--- config.mk ---
export PLATFORM = asap7
export DESIGN_NAME = chunked_adder_flat
export DESIGN_NICKNAME = d
export VERILOG_FILES = /design/src/rtl/chunked_adder_if.sv /design/src/rtl/chunked_adder.sv /design/src/flat_wrapper.sv
export SDC_FILE = /design/constraint.sdc
export NUM_CORES = 1
export LEC_CHECK = 0
export BUFFER_PORTS_ARGS = -buffer_cell BUFx4_ASAP7_75t_R
export CAP_MARGIN = 10
export CORE_MARGIN = 1
export CORE_UTILIZATION = 43
export CORNER = BC
export CTS_CLUSTER_DIAMETER = 10
export CTS_CLUSTER_SIZE = 30
export DETAILED_ROUTE_END_ITERATION = 10
export GPL_TIMING_DRIVEN = 0
export PLACE_DENSITY = 0.66
export SKIP_LAST_GASP = 1
export SYNTH_ARGS = -nofsm -noshare
export SYNTH_HDL_FRONTEND = slang
export SYNTH_SLANG_ARGS = --single-unit
--- constraint.sdc ---
# times in ps, capacitances in fF
create_clock -name clk -period 245 [get_ports clk]
set_input_delay 24.5 -clock clk [delete_from_list [all_inputs] [get_ports clk]]
set_output_delay 24.5 -clock clk [all_outputs]
set_load 3 [all_outputs]
--- src/rtl/chunked_adder_if.sv ---
// Operand/result handshake bundle for chunked_adder.
// The ovf signal exists only when CHUNKED_ADDER_OVF_EN is defined.
interface chunked_adder_if #(
    parameter int WIDTH = 16
);
    logic             in_valid;
    logic             in_ready;
    logic [WIDTH-1:0] a;
    logic [WIDTH-1:0] b;
    logic             cin;
    logic             sub;
    logic             out_valid;
    logic             out_ready;
    logic [WIDTH:0]   sum;
`ifdef CHUNKED_ADDER_OVF_EN
    logic             ovf;
`endif

    modport master (
        output in_valid, a, b, cin, sub, out_ready,
        input  in_ready, out_valid, sum
`ifdef CHUNKED_ADDER_OVF_EN
        , input ovf
`endif
    );

    modport slave (
        input  in_valid, a, b, cin, sub, out_ready,
        output in_ready, out_valid, sum
`ifdef CHUNKED_ADDER_OVF_EN
        , output ovf
`endif
    );
endinterface

--- src/rtl/chunked_adder.sv ---
// Multi-cycle adder/subtractor: one CHUNK-bit slice per cycle, LSB slice first.
// Define CHUNKED_ADDER_OVF_EN to add the signed-overflow output bus.ovf.
module chunked_adder #(
    parameter int WIDTH = 16,
    parameter int CHUNK = 4
) (
    input logic            clk,
    input logic            rst,
    chunked_adder_if.slave bus
);
    localparam int N    = WIDTH / CHUNK;
    localparam int IDXW = (N > 1) ? $clog2(N) : 1;

    typedef enum logic [1:0] {S_IDLE, S_ADD, S_DONE} state_t;

    state_t           r_state;
    state_t           w_next;
    logic [WIDTH-1:0] r_a;
    logic [WIDTH-1:0] r_b;
    logic             r_carry;
    logic [IDXW-1:0]  r_idx;
    logic [WIDTH:0]   r_sum;
    logic [CHUNK:0]   w_slice;
    logic             w_last;
    logic             w_accept;
    logic             w_in_ready;
    logic             w_out_valid;

    // Operands shift right each cycle so the active slice is always the low CHUNK bits
    assign w_slice = {1'b0, r_a[CHUNK-1:0]} + {1'b0, r_b[CHUNK-1:0]}
                   + {{CHUNK{1'b0}}, r_carry};
    assign w_last  = (r_idx == IDXW'(N - 1));

    always_ff @(posedge clk) begin
        if (rst) begin
            r_state <= S_IDLE;
        end else begin
            r_state <= w_next;
        end
    end

    always_comb begin
        w_next      = r_state;
        w_accept    = 1'b0;
        w_in_ready  = 1'b0;
        w_out_valid = 1'b0;
        case (r_state)
            S_IDLE: begin
                w_in_ready = 1'b1;
                if (bus.in_valid) begin
                    w_accept = 1'b1;
                    w_next   = S_ADD;
                end
            end
            S_ADD: begin
                if (w_last) begin
                    w_next = S_DONE;
                end
            end
            S_DONE: begin
                w_out_valid = 1'b1;
                if (bus.out_ready) begin
                    w_next = S_IDLE;
                end
            end
            default: w_next = S_IDLE;
        endcase
    end

    always_ff @(posedge clk) begin
        if (rst) begin
            r_a     <= '0;
            r_b     <= '0;
            r_carry <= 1'b0;
            r_idx   <= '0;
            r_sum   <= '0;
        end else if (w_accept) begin
            // Subtraction is a + ~b + 1; cin is ignored in that mode
            r_a     <= bus.a;
            r_b     <= bus.sub ? ~bus.b : bus.b;
            r_carry <= bus.sub ? 1'b1 : bus.cin;
            r_idx   <= '0;
            r_sum   <= '0;
        end else if (r_state == S_ADD) begin
            r_a     <= r_a >> CHUNK;
            r_b     <= r_b >> CHUNK;
            r_carry <= w_slice[CHUNK];
            r_idx   <= r_idx + 1'b1;
            r_sum[r_idx*CHUNK +: CHUNK] <= w_slice[CHUNK-1:0];
            if (w_last) begin
                r_sum[WIDTH] <= w_slice[CHUNK];
            end
        end
    end

`ifdef CHUNKED_ADDER_OVF_EN
    logic r_amsb;
    logic r_bmsb;
    logic r_ovf;

    // Sign bits captured at accept; r_bmsb is that of the effective (possibly inverted) b
    always_ff @(posedge clk) begin
        if (rst) begin
            r_amsb <= 1'b0;
            r_bmsb <= 1'b0;
            r_ovf  <= 1'b0;
        end else if (w_accept) begin
            r_amsb <= bus.a[WIDTH-1];
            r_bmsb <= bus.sub ? ~bus.b[WIDTH-1] : bus.b[WIDTH-1];
            r_ovf  <= 1'b0;
        end else if ((r_state == S_ADD) && w_last) begin
            r_ovf  <= (r_amsb == r_bmsb) && (w_slice[CHUNK-1] != r_amsb);
        end
    end

    assign bus.ovf = r_ovf;
`endif

    assign bus.in_ready  = w_in_ready;
    assign bus.out_valid = w_out_valid;
    assign bus.sum       = r_sum;
endmodule

--- src/flat_wrapper.sv ---
// flat-port wrapper written by rule: the top's interface ports become plain ports
module chunked_adder_flat 
#(
    parameter int WIDTH = 16,
    parameter int CHUNK = 4
)
  (clk, rst, bus_in_valid, bus_a, bus_b, bus_cin, bus_sub, bus_out_ready, bus_in_ready, bus_out_valid, bus_sum);
  chunked_adder_if #(.WIDTH(WIDTH)) bus_i ();
  input logic clk;
  input logic rst;
  input wire logic [$bits(bus_i.in_valid)-1:0] bus_in_valid;
  input wire logic [$bits(bus_i.a)-1:0] bus_a;
  input wire logic [$bits(bus_i.b)-1:0] bus_b;
  input wire logic [$bits(bus_i.cin)-1:0] bus_cin;
  input wire logic [$bits(bus_i.sub)-1:0] bus_sub;
  input wire logic [$bits(bus_i.out_ready)-1:0] bus_out_ready;
  output wire logic [$bits(bus_i.in_ready)-1:0] bus_in_ready;
  output wire logic [$bits(bus_i.out_valid)-1:0] bus_out_valid;
  output wire logic [$bits(bus_i.sum)-1:0] bus_sum;
  assign bus_i.in_valid = bus_in_valid;
  assign bus_i.a = bus_a;
  assign bus_i.b = bus_b;
  assign bus_i.cin = bus_cin;
  assign bus_i.sub = bus_sub;
  assign bus_i.out_ready = bus_out_ready;
  assign bus_in_ready = bus_i.in_ready;
  assign bus_out_valid = bus_i.out_valid;
  assign bus_sum = bus_i.sum;
  chunked_adder #(.WIDTH(WIDTH), .CHUNK(CHUNK)) u_core (.clk(clk), .rst(rst), .bus(bus_i));
endmodule
== After elaboration in Yosys (flattened, before gate mapping) ==
Index checks and enable logic that the tools add are counted.

* Register bits after elaboration: 54
* Input bits: 38
* Output and inout bits: 19
* Logic and storage cells: 41

* $add $sub $neg: 4
* Equality and inequality tests: 6
* Shift-type cells: 2
* Muxes and demuxes: 18
* Bitwise logic cells: 1
* Reduce and logical (&&, ||, !) cells: 4

{| class="wikitable"
|+ Operator list
! cell !! count
|-
| 16-bit 2-to-1 mux || 5
|-
| 4-bit negator with 34-bit output || 1
|-
| 4-bit by 34-bit variable shift with 17-bit output, first input constant || 1
|-
| 4-bit by 34-bit variable part select with 17-bit output || 1
|-
| 17-bit bitwise mux || 1
|-
| 16-bit inverter || 1
|-
| 1-bit 2-to-1 mux || 8
|-
| 2-bit 2-to-1 mux || 3
|-
| 2-bit one-hot mux with 3 select lines || 1
|-
| 4-bit by 4-bit adder with 5-bit output || 1
|-
| 5-bit by 1-bit adder with 5-bit output || 1
|-
| 2-bit == test, second input constant || 2
|-
| 2-bit inequality test, second input constant || 2
|-
| 3-bit AND reduction || 1
|-
| 2-bit by 1-bit adder with 2-bit output, second input constant || 1
|-
| 2-bit by 1-bit == test with 1-bit output, second input constant || 1
|-
| 2-bit logical NOT || 1
|-
| 2-bit by 1-bit inequality test with 1-bit output, second input constant || 1
|-
| 2-bit nonzero test || 1
|-
| 2-bit OR reduction || 1
|}

== Depth between registers and ports, before layout ==
Gate-level depths: netlist (run 1).

* Word-level depth: 5
* Depth in mapped cells: 8
* Depth with buffers taken out: 8

== Least setup slack after synthesis (run 1) ==
OpenSTA, ideal clock, no wires.

* Path type: reg-to-reg
* From: reg u_core.r_b[0]
* To: reg u_core.r_carry
* Setup time: 15.3 ps
* Arrival time: 178.3 ps
* Data required time: 229.7 ps
* Slack: 51.4 ps
* Stages on the path, launching flop included: 9
* Buffers on the path: 0
* Period minus slack after synthesis: 193.6 ps
* Path through: DFFHQNx1 > FAx1 > INVx1 > FAx1 > INVx1 > MAJx2 > MAJx2 > OA21x2 > NOR2x1

* Longest elaborated chain between the ends: 4

{| class="wikitable"
|+ RTL lines
! item !! line !! text
|-
| from (decl) || chunked_adder.sv:19 || <nowiki>logic [WIDTH-1:0] r_b;</nowiki>
|-
| from (signal assigned) || chunked_adder.sv:80 || <nowiki>r_b <= bus.sub ? ~bus.b : bus.b;</nowiki>
|-
| from (signal assigned) || chunked_adder.sv:86 || <nowiki>r_b <= r_b >> CHUNK;</nowiki>
|-
| 4-bit by 4-bit adder with 5-bit output || chunked_adder.sv:30 || <nowiki>assign w_slice = {1'b0, r_a[CHUNK-1:0]} + {1'b0, r_b[CHUNK-1:0]}</nowiki>
|-
| 5-bit by 1-bit adder with 5-bit output || chunked_adder.sv:31 || <nowiki>+ {{CHUNK{1'b0}}, r_carry};</nowiki>
|-
| 1-bit 2-to-1 mux || chunked_adder.sv:84 || <nowiki>end else if (r_state == S_ADD) begin</nowiki>
|-
| 1-bit 2-to-1 mux || chunked_adder.sv:77 || <nowiki>end else if (w_accept) begin</nowiki>
|-
| to (signal assigned) || chunked_adder.sv:81 || <nowiki>r_carry <= bus.sub ? 1'b1 : bus.cin;</nowiki>
|-
| to (signal assigned) || chunked_adder.sv:87 || <nowiki>r_carry <= w_slice[CHUNK];</nowiki>
|-
| to (decl) || chunked_adder.sv:20 || <nowiki>logic r_carry;</nowiki>
|}

No other way between the ends. The select of a mux whose other input is x is not followed.
A chain may end at the register's enable or synchronous reset.

== Worst setup path in the final report (run 1) ==
* From: reg u_core.r_state[1]
* To: out bus_out_valid

* Longest elaborated chain between the ends: 2

{| class="wikitable"
|+ RTL lines
! item !! line !! text
|-
| from (decl) || chunked_adder.sv:16 || <nowiki>state_t r_state;</nowiki>
|-
| from (signal assigned) || chunked_adder.sv:38 || <nowiki>r_state <= w_next;</nowiki>
|-
| 2-bit == test || chunked_adder.sv:47 || <nowiki>case (r_state)</nowiki>
|-
| 1-bit 2-to-1 mux || chunked_adder.sv:47 ||
|-
| to (decl) || flat_wrapper.sv:18 || <nowiki>output wire logic [$bits(bus_i.out_valid)-1:0] bus_out_valid;</nowiki>
|}

No other way between the ends.

==> impl_metrics.tcl, run 1 <==
set metrics [dict create \
    placement.io_buffers 54 \
    vias_per_cell 6.22 \
    fillCellCount 533 \
    grt_overflow_total 0 \
    cts_tree "built" \
    grt_pass1_vias 2633 \
    antenna-diode-count 0 \
    worstPathRequired_ps 221 \
    synthDistinctLibCells 27 \
    synthesis.instances 294 \
    yosys_register_bits 54 \
    worst_slew_margin_rel_pct 75.6 \
    placement_rows 35 \
    drt_first_pass_iters 3 \
    setup_total_negative_slack_ps 0 \
    weighted_congestion_at_the_end_of_routability_driven_global_placement 0.544 \
    core_region_area_um2 90.3 \
    clock-root-buffer "BUFx2_ASAP7_75t_R" \
    area_added_between_synthesis_and_finish_pct 20.9 \
    max_ir_drop_vdd_mv 3.70 \
    hold-worst-slack_ps 0.433 \
    p_switching_w 0.000196 \
    detailedPlacementHpwl_um 544 \
    power.sequential.fraction_pct 52.3 \
    cts_post_setup_buffers_inserted 0 \
    synth-warning-count 1 \
    syn-cell-area_um2 39.9 \
    finalNonFillerCells 427 \
    synthesized_nets 334 \
    die_height_um 11.6 \
    routedWlPerCell_um 1.68 \
    postRouteWirelength_um 716 \
    worst_hold_path_type "in -> reg" \
    grt_setup_unrepaired "false" \
    design.portCount 57 \
    clock_sink_count 54 \
    post-place-cells 418 \
    achievable-frequency_mhz 4700 \
    detailed_place.area_um2 47.4 \
    maxCapViolations 0 \
    layout.nets 396 \
    grt_pass1_wl_mm 1.21 \
    vias 2654 \
    synth-main-ff-cell "DFFHQNx1_ASAP7_75t_R" \
    finalCriticalPeriod_ps 213 \
    final_hold_viol_count 0 \
    final_max_slew_viol_count 0 \
    p_int_w 0.000515 \
    cts-resized-gates 0 \
    timing.critical_path.to_type "primary output" \
    crit_path_start_kind "register" \
    highest_fanout_seen_on_the_critical_path 10 \
    post-route-drc-count 0 \
    layout_common_cells "BUFx4_ASAP7_75t_R, DFFHQNx1_ASAP7_75t_R, INVx1_ASAP7_75t_R" \
    drt-initial-drc-count 57 \
    die_width_um 11.6 \
    share_clk_of_total_power_pct 23.0 \
    cts.htree.levels 2 \
    ant_nets 0 \
    synth_area_per_cell_um2 0.136 \
    worst-slew-pin-transition_ps 78.2 \
    grt_max_degree 16 \
    postLayoutCoreUtil_pct 53.4 \
    finClkSkew_ps 4.54 \
    synth-seq-area-share_pct 39.5 \
    async_flop_share_pct 0 \
    period_share_pct 86.8 \
    arrival_ps 188 \
    grt_use_total_pct 6.78 \
    cts_made_buffers 5 \
    finalInstanceArea_um2 48.2 \
    cts.clk_slew.worst_paths_ps 35 \
    finalSetupViolCount 0 \
    p_comb_share_pct 24.7 \
    switching_share_of_power_pct 27.6 \
    floorplan.initialDensity_pct 44.2 \
    clock_path_buffers 2 \
    worstSkewPairLatency_ps 44 \
    outcome "completed" \
    dieArea_um2 135 \
    power_density_nw_per_um2 14700 \
    power.static_leakage_nw 30.8 \
    layout_cell_share_with_drive_strength_beyond_1_pct 49.9 \
    worstSetupPathType "reg -> out" \
]
-- flip-flops by register name, indices dropped and copies added (netlist names) --
name	cells
u_core.bus.sum	17
u_core.r_a	16
u_core.r_b	16
u_core.r_idx	2
u_core.r_state	2
u_core.r_carry	1
-- cells in the mapped netlist (2+ instances only) --
master / count / share of area, %
AND2x2_ASAP7_75t_R: 10 / 2.2
XOR2x2_ASAP7_75t_R: 5 / 2.0
NAND2x1_ASAP7_75t_R: 22 / 4.8
FAx1_ASAP7_75t_R: 2 / 1.0
AO21x1_ASAP7_75t_R: 5 / 1.1
OA22x2_ASAP7_75t_R: 23 / 8.4
XNOR2x2_ASAP7_75t_R: 16 / 6.4
NOR2x1_ASAP7_75t_R: 30 / 6.6
AND3x1_ASAP7_75t_R: 3 / 0.66
AOI21x1_ASAP7_75t_R: 5 / 1.5
BUFx3_ASAP7_75t_R: 2 / 0.44
OA21x2_ASAP7_75t_R: 15 / 3.8
MAJx2_ASAP7_75t_R: 4 / 1.3
BUFx2_ASAP7_75t_R: 16 / 2.9
OR3x1_ASAP7_75t_R: 9 / 2.0
BUFx6f_ASAP7_75t_R: 3 / 1.1
DFFHQNx1_ASAP7_75t_R: 54 / 39
INVx1_ASAP7_75t_R: 35 / 3.8
AO32x1_ASAP7_75t_R: 12 / 3.5
OA211x2_ASAP7_75t_R: 16 / 4.7
-- through the flow --
| step | worst slack (ps) | total power, W |
|---|---|---|
| floorplan | 51.4 | 0.000520 |
| global placement | 44.0 | 0.000560 |
| detailed placement | 42.6 | 0.000560 |
| CTS | 33.5 | 0.000712 |
| global route | 26.6 | 0.000729 |
| finish | 32.4 | 0.000711 |
-- power groups by stage --
stage               clock (W)  combinational, W  sequential (W)
floorplan                   0          0.000138        0.000383
global placement            0          0.000175        0.000385
detailed placement          0          0.000176        0.000385
CTS                  0.000164          0.000176        0.000372
global route         0.000172          0.000184        0.000374
finish               0.000163          0.000176        0.000372
-- worst max-delay path: stages, from the launching register on --
cell                  delay [ps]
DFFHQNx1_ASAP7_75t_R          43
BUFx4f_ASAP7_75t_R            18
INVx1_ASAP7_75t_R             14
BUFx2_ASAP7_75t_R             27
AND2x2_ASAP7_75t_R            20
BUFx4_ASAP7_75t_R             19
-- kinds of logic (layout without fill, tap and decap cells) --
logic type / Yosys count / count (layout) / share of synthesized area (%)
AOI/OAI and AO/OA: 79 / 79 / 23.9
xor gates and xnor gates: 21 / 21 / 8.44
adders and majority gates: 6 / 6 / 2.34
buffers and inverters: 59 / 122 / 9.39
DFF: 54 / 54 / 39.5
and+or+nand+nor: 75 / 75 / 16.4
-- what timing repair did --
action                                  in CTS  in global routing
endpoints found under the hold margin        0                  1
endpoints found under the setup margin       0                  0
hold buffers                                 0                  1
-- metal layers --
| metal | wire (um) | global-route usage [%] | part of all wire (%) |
|---|---|---|---|
| M7 | 0 | 0 | 0 |
| M6 | 0 | 0 | 0 |
| M5 | 27 | 2.08 | 3.8 |
| M4 | 52 | 2.78 | 7.3 |
| M3 | 339 | 13.5 | 47 |
| M2 | 296 | 14.8 | 41 |
-- cell type report --
| type | count | area, um^2 | area share, % |
|---|---|---|---|
| Tap cell | 70 | 2.04 | 4.23 |
| Clock buffer | 8 | 0.714 | 1.48 |
| Inverter | 36 | 1.59 | 3.30 |
| Sequential cell | 54 | 15.7 | 32.6 |
| Timing Repair Buffer | 55 | 5.58 | 11.6 |
| Multi-Input combinational cell | 181 | 20.4 | 42.3 |
| Buffer | 23 | 2.16 | 4.47 |
-- worst paths after layout --
path,slack (ps),startpoint,to,cells after the start
setup / recovery,32,u_core.r_state[1],bus_out_valid,5
hold / removal,0.4,rst,u_core.r_b[5],2
setup reg to reg,39,u_core.r_b[0],u_core.r_carry,8
hold reg to reg,47,u_core.r_b[9],u_core.r_b[9],2
Note: power is estimated with default switching activity, not from simulation.
==> inputs of run 2 (changes only) <==
--- a/config.mk
+++ b/config.mk
@@ -7,14 +7,16 @@
 export LEC_CHECK = 0
 export BUFFER_PORTS_ARGS = -buffer_cell BUFx4_ASAP7_75t_R
 export CAP_MARGIN = 10
+export CELL_PAD_IN_SITES_DETAIL_PLACEMENT = 0
+export CELL_PAD_IN_SITES_GLOBAL_PLACEMENT = 2
 export CORE_MARGIN = 1
-export CORE_UTILIZATION = 43
+export CORE_UTILIZATION = 37
 export CORNER = BC
 export CTS_CLUSTER_DIAMETER = 10
 export CTS_CLUSTER_SIZE = 30
 export DETAILED_ROUTE_END_ITERATION = 10
 export GPL_TIMING_DRIVEN = 0
-export PLACE_DENSITY = 0.66
+export PLACE_DENSITY_LB_ADDON = 0.1
 export SKIP_LAST_GASP = 1
 export SYNTH_ARGS = -nofsm -noshare
 export SYNTH_HDL_FRONTEND = slang
==> impl_metrics.tcl, run 2 (synthesis gave the netlist of run 1 again) <==
set metrics [dict create \
    outcome "completed" \
    timing.critical_path.slowest_cell_delay_ps 42 \
    routedWlPerCell_um 1.76 \
    worst-slew-pin-transition_ps 72.0 \
    finalSetupViolCount 0 \
    cts-resized-gates 0 \
    final-seq-area_um2 15.7 \
    dieArea_um2 153 \
    cts_tree "built" \
    layout_common_cells "BUFx4_ASAP7_75t_R, DFFHQNx1_ASAP7_75t_R, INVx1_ASAP7_75t_R" \
    design.portCount 57 \
    area_added_between_synthesis_and_finish_pct 20.7 \
    finClkSkew_ps 4.73 \
    fillCellCount 586 \
    worst_slack_placed_ps 42.2 \
    grt_max_degree 15 \
    grt_pass1_wl_mm 1.20 \
    maxCapViolations 0 \
    grt_pass1_vias 2562 \
    worstSetupPathType "reg -> out" \
    arrival_ps 186 \
    clock_sink_count 54 \
    worstPathRequired_ps 221 \
    cp_cell_sequence "BUFx4f > INVx1 > BUFx2 > AND2x2 > BUFx4" \
    drt_first_pass_iters 4 \
    cts_post_setup_buffers_inserted 0 \
    vias 2643 \
    crit_path_start_kind "register" \
    delay_heaviest_family_cp "buffers and inverters" \
    timing.critical_path.to_type "primary output" \
    post-place-cells 424 \
    placement.io_buffers 54 \
    cp.buffers_inverters 4 \
    worst_hold_path_type "in -> reg" \
    ant_nets 0 \
    power.static_leakage_nw 30.6 \
    postRouteWirelength_um 758 \
    detailedPlacementHpwl_um 573 \
    largest_register_ffs 17 \
    post-route-drc-count 0 \
    cts.clk_slew.worst_paths_ps 34 \
    drt-initial-drc-count 44 \
    vias_per_cell 6.13 \
    fin_ws_ps 34.1 \
    max_ir_drop_vdd_mv 4.07 \
    core_region_area_um2 106 \
    achievable-frequency_mhz 4740 \
    cts_made_buffers 5 \
    multi_input_area_um2 20.4 \
    cts.htree.levels 2 \
    grt_overflow_total 0 \
    finalCriticalPeriod_ps 211 \
    final_hold_viol_count 0 \
    weighted_congestion_at_the_end_of_routability_driven_global_placement 0.531 \
    clock-root-buffer "BUFx2_ASAP7_75t_R" \
    final_max_slew_viol_count 0 \
    power_density_nw_per_um2 14300 \
    layout_cell_share_with_drive_strength_beyond_1_pct 49.6 \
    postCtsHoldBufs 0 \
    worst_slew_margin_rel_pct 77.5 \
    antenna-diode-count 0 \
    finalNonFillerCells 431 \
    placement_rows 38 \
    critical-path-slowest-cell "DFFHQNx1_ASAP7_75t_R" \
    floorplan.initialDensity_pct 37.7 \
    worstSkewPairLatency_ps 43 \
    die_width_um 12.4 \
    layout.nets 395 \
    highest_fanout_seen_on_the_critical_path 10 \
    grt_setup_unrepaired "false" \
    clock_path_buffers 2 \
    die_height_um 12.4 \
    reg2reg_setup_slack_ps 40 \
    period_share_pct 86.1 \
    grt_use_total_pct 6.20 \
    setup_total_negative_slack_ps 0 \
]
-- run 2: cell count changes in the layout (fill, tap and decap cells not counted), sizes merged --
cell,change
BUF,-2
-- run 2: cell type report --
| class | count | area share (%) |
|---|---|---|
| Multi-Input combinational cell | 181 | 42.4 |
| Clock buffer | 7 | 1.06 |
| Timing Repair Buffer | 54 | 11.5 |
| Buffer | 23 | 4.48 |
| Inverter | 36 | 3.30 |
| Tap cell | 76 | 4.60 |
| Sequential cell | 54 | 32.7 |
-- run 2: power by group --
| part | leakage [nW] | switching (W) | internal [W] | total (W) |
|---|---|---|---|---|
| clock network | 0.304 | 0.000101 | 0.0000383 | 0.000139 |
| logic | 21.5 | 0.0000749 | 0.000101 | 0.000176 |
| registers | 8.82 | 0.0000152 | 0.000357 | 0.000372 |
-- run 2: stage by stage --
| stage | instance area [um^2] | util, % | hold WS (ps) | total power [W] |
|---|---|---|---|---|
| finish | 48.1 | 45.5 | 3.21 | 0.000687 |
| global route | 48.1 | 45.5 | 1.69 | 0.000710 |
| CTS | 48.1 | 45.5 | 2.49 | 0.000693 |
| detailed placement | 47.6 | 45.0 | 44.8 | 0.000562 |
| global placement | 47.6 | 45.0 | 44.4 | 0.000561 |
| floorplan | 39.9 | - | 32.3 | 0.000520 |
-- run 2: metal layers --
layer | vias to the layer above | GRT usage (%) | wire (um)
M1 | 1098 | - | -
M2 | 1397 | 13.3 | 301
M3 | 116 | 12.5 | 369
M4 | 32 | 2.47 | 58
M5 | 0 | 1.91 | 28
M6 | 0 | 0 | 0
M7 | - | 0 | 0
-- run 2: worst register-to-register path, stage by stage, from the launching register on --
cell and delay, ps:
DFFHQNx1_ASAP7_75t_R 52, FAx1_ASAP7_75t_R 23, INVx1_ASAP7_75t_R 16, FAx1_ASAP7_75t_R 24
INVx1_ASAP7_75t_R 11, MAJx2_ASAP7_75t_R 21, MAJx2_ASAP7_75t_R 22, OA21x2_ASAP7_75t_R 19
NOR2x1_ASAP7_75t_R 7
-- run 2: path summary, 6_finish.rpt --
check,start,endpoint,depth (start not counted)
worst max register to register,u_core.r_b[0],u_core.r_carry,8
worst min-delay path,bus_out_ready,u_core.r_state[1],3
worst min register to register,u_core.r_b[12],u_core.r_b[12],2
worst max-delay path,u_core.r_state[1],bus_out_valid,5
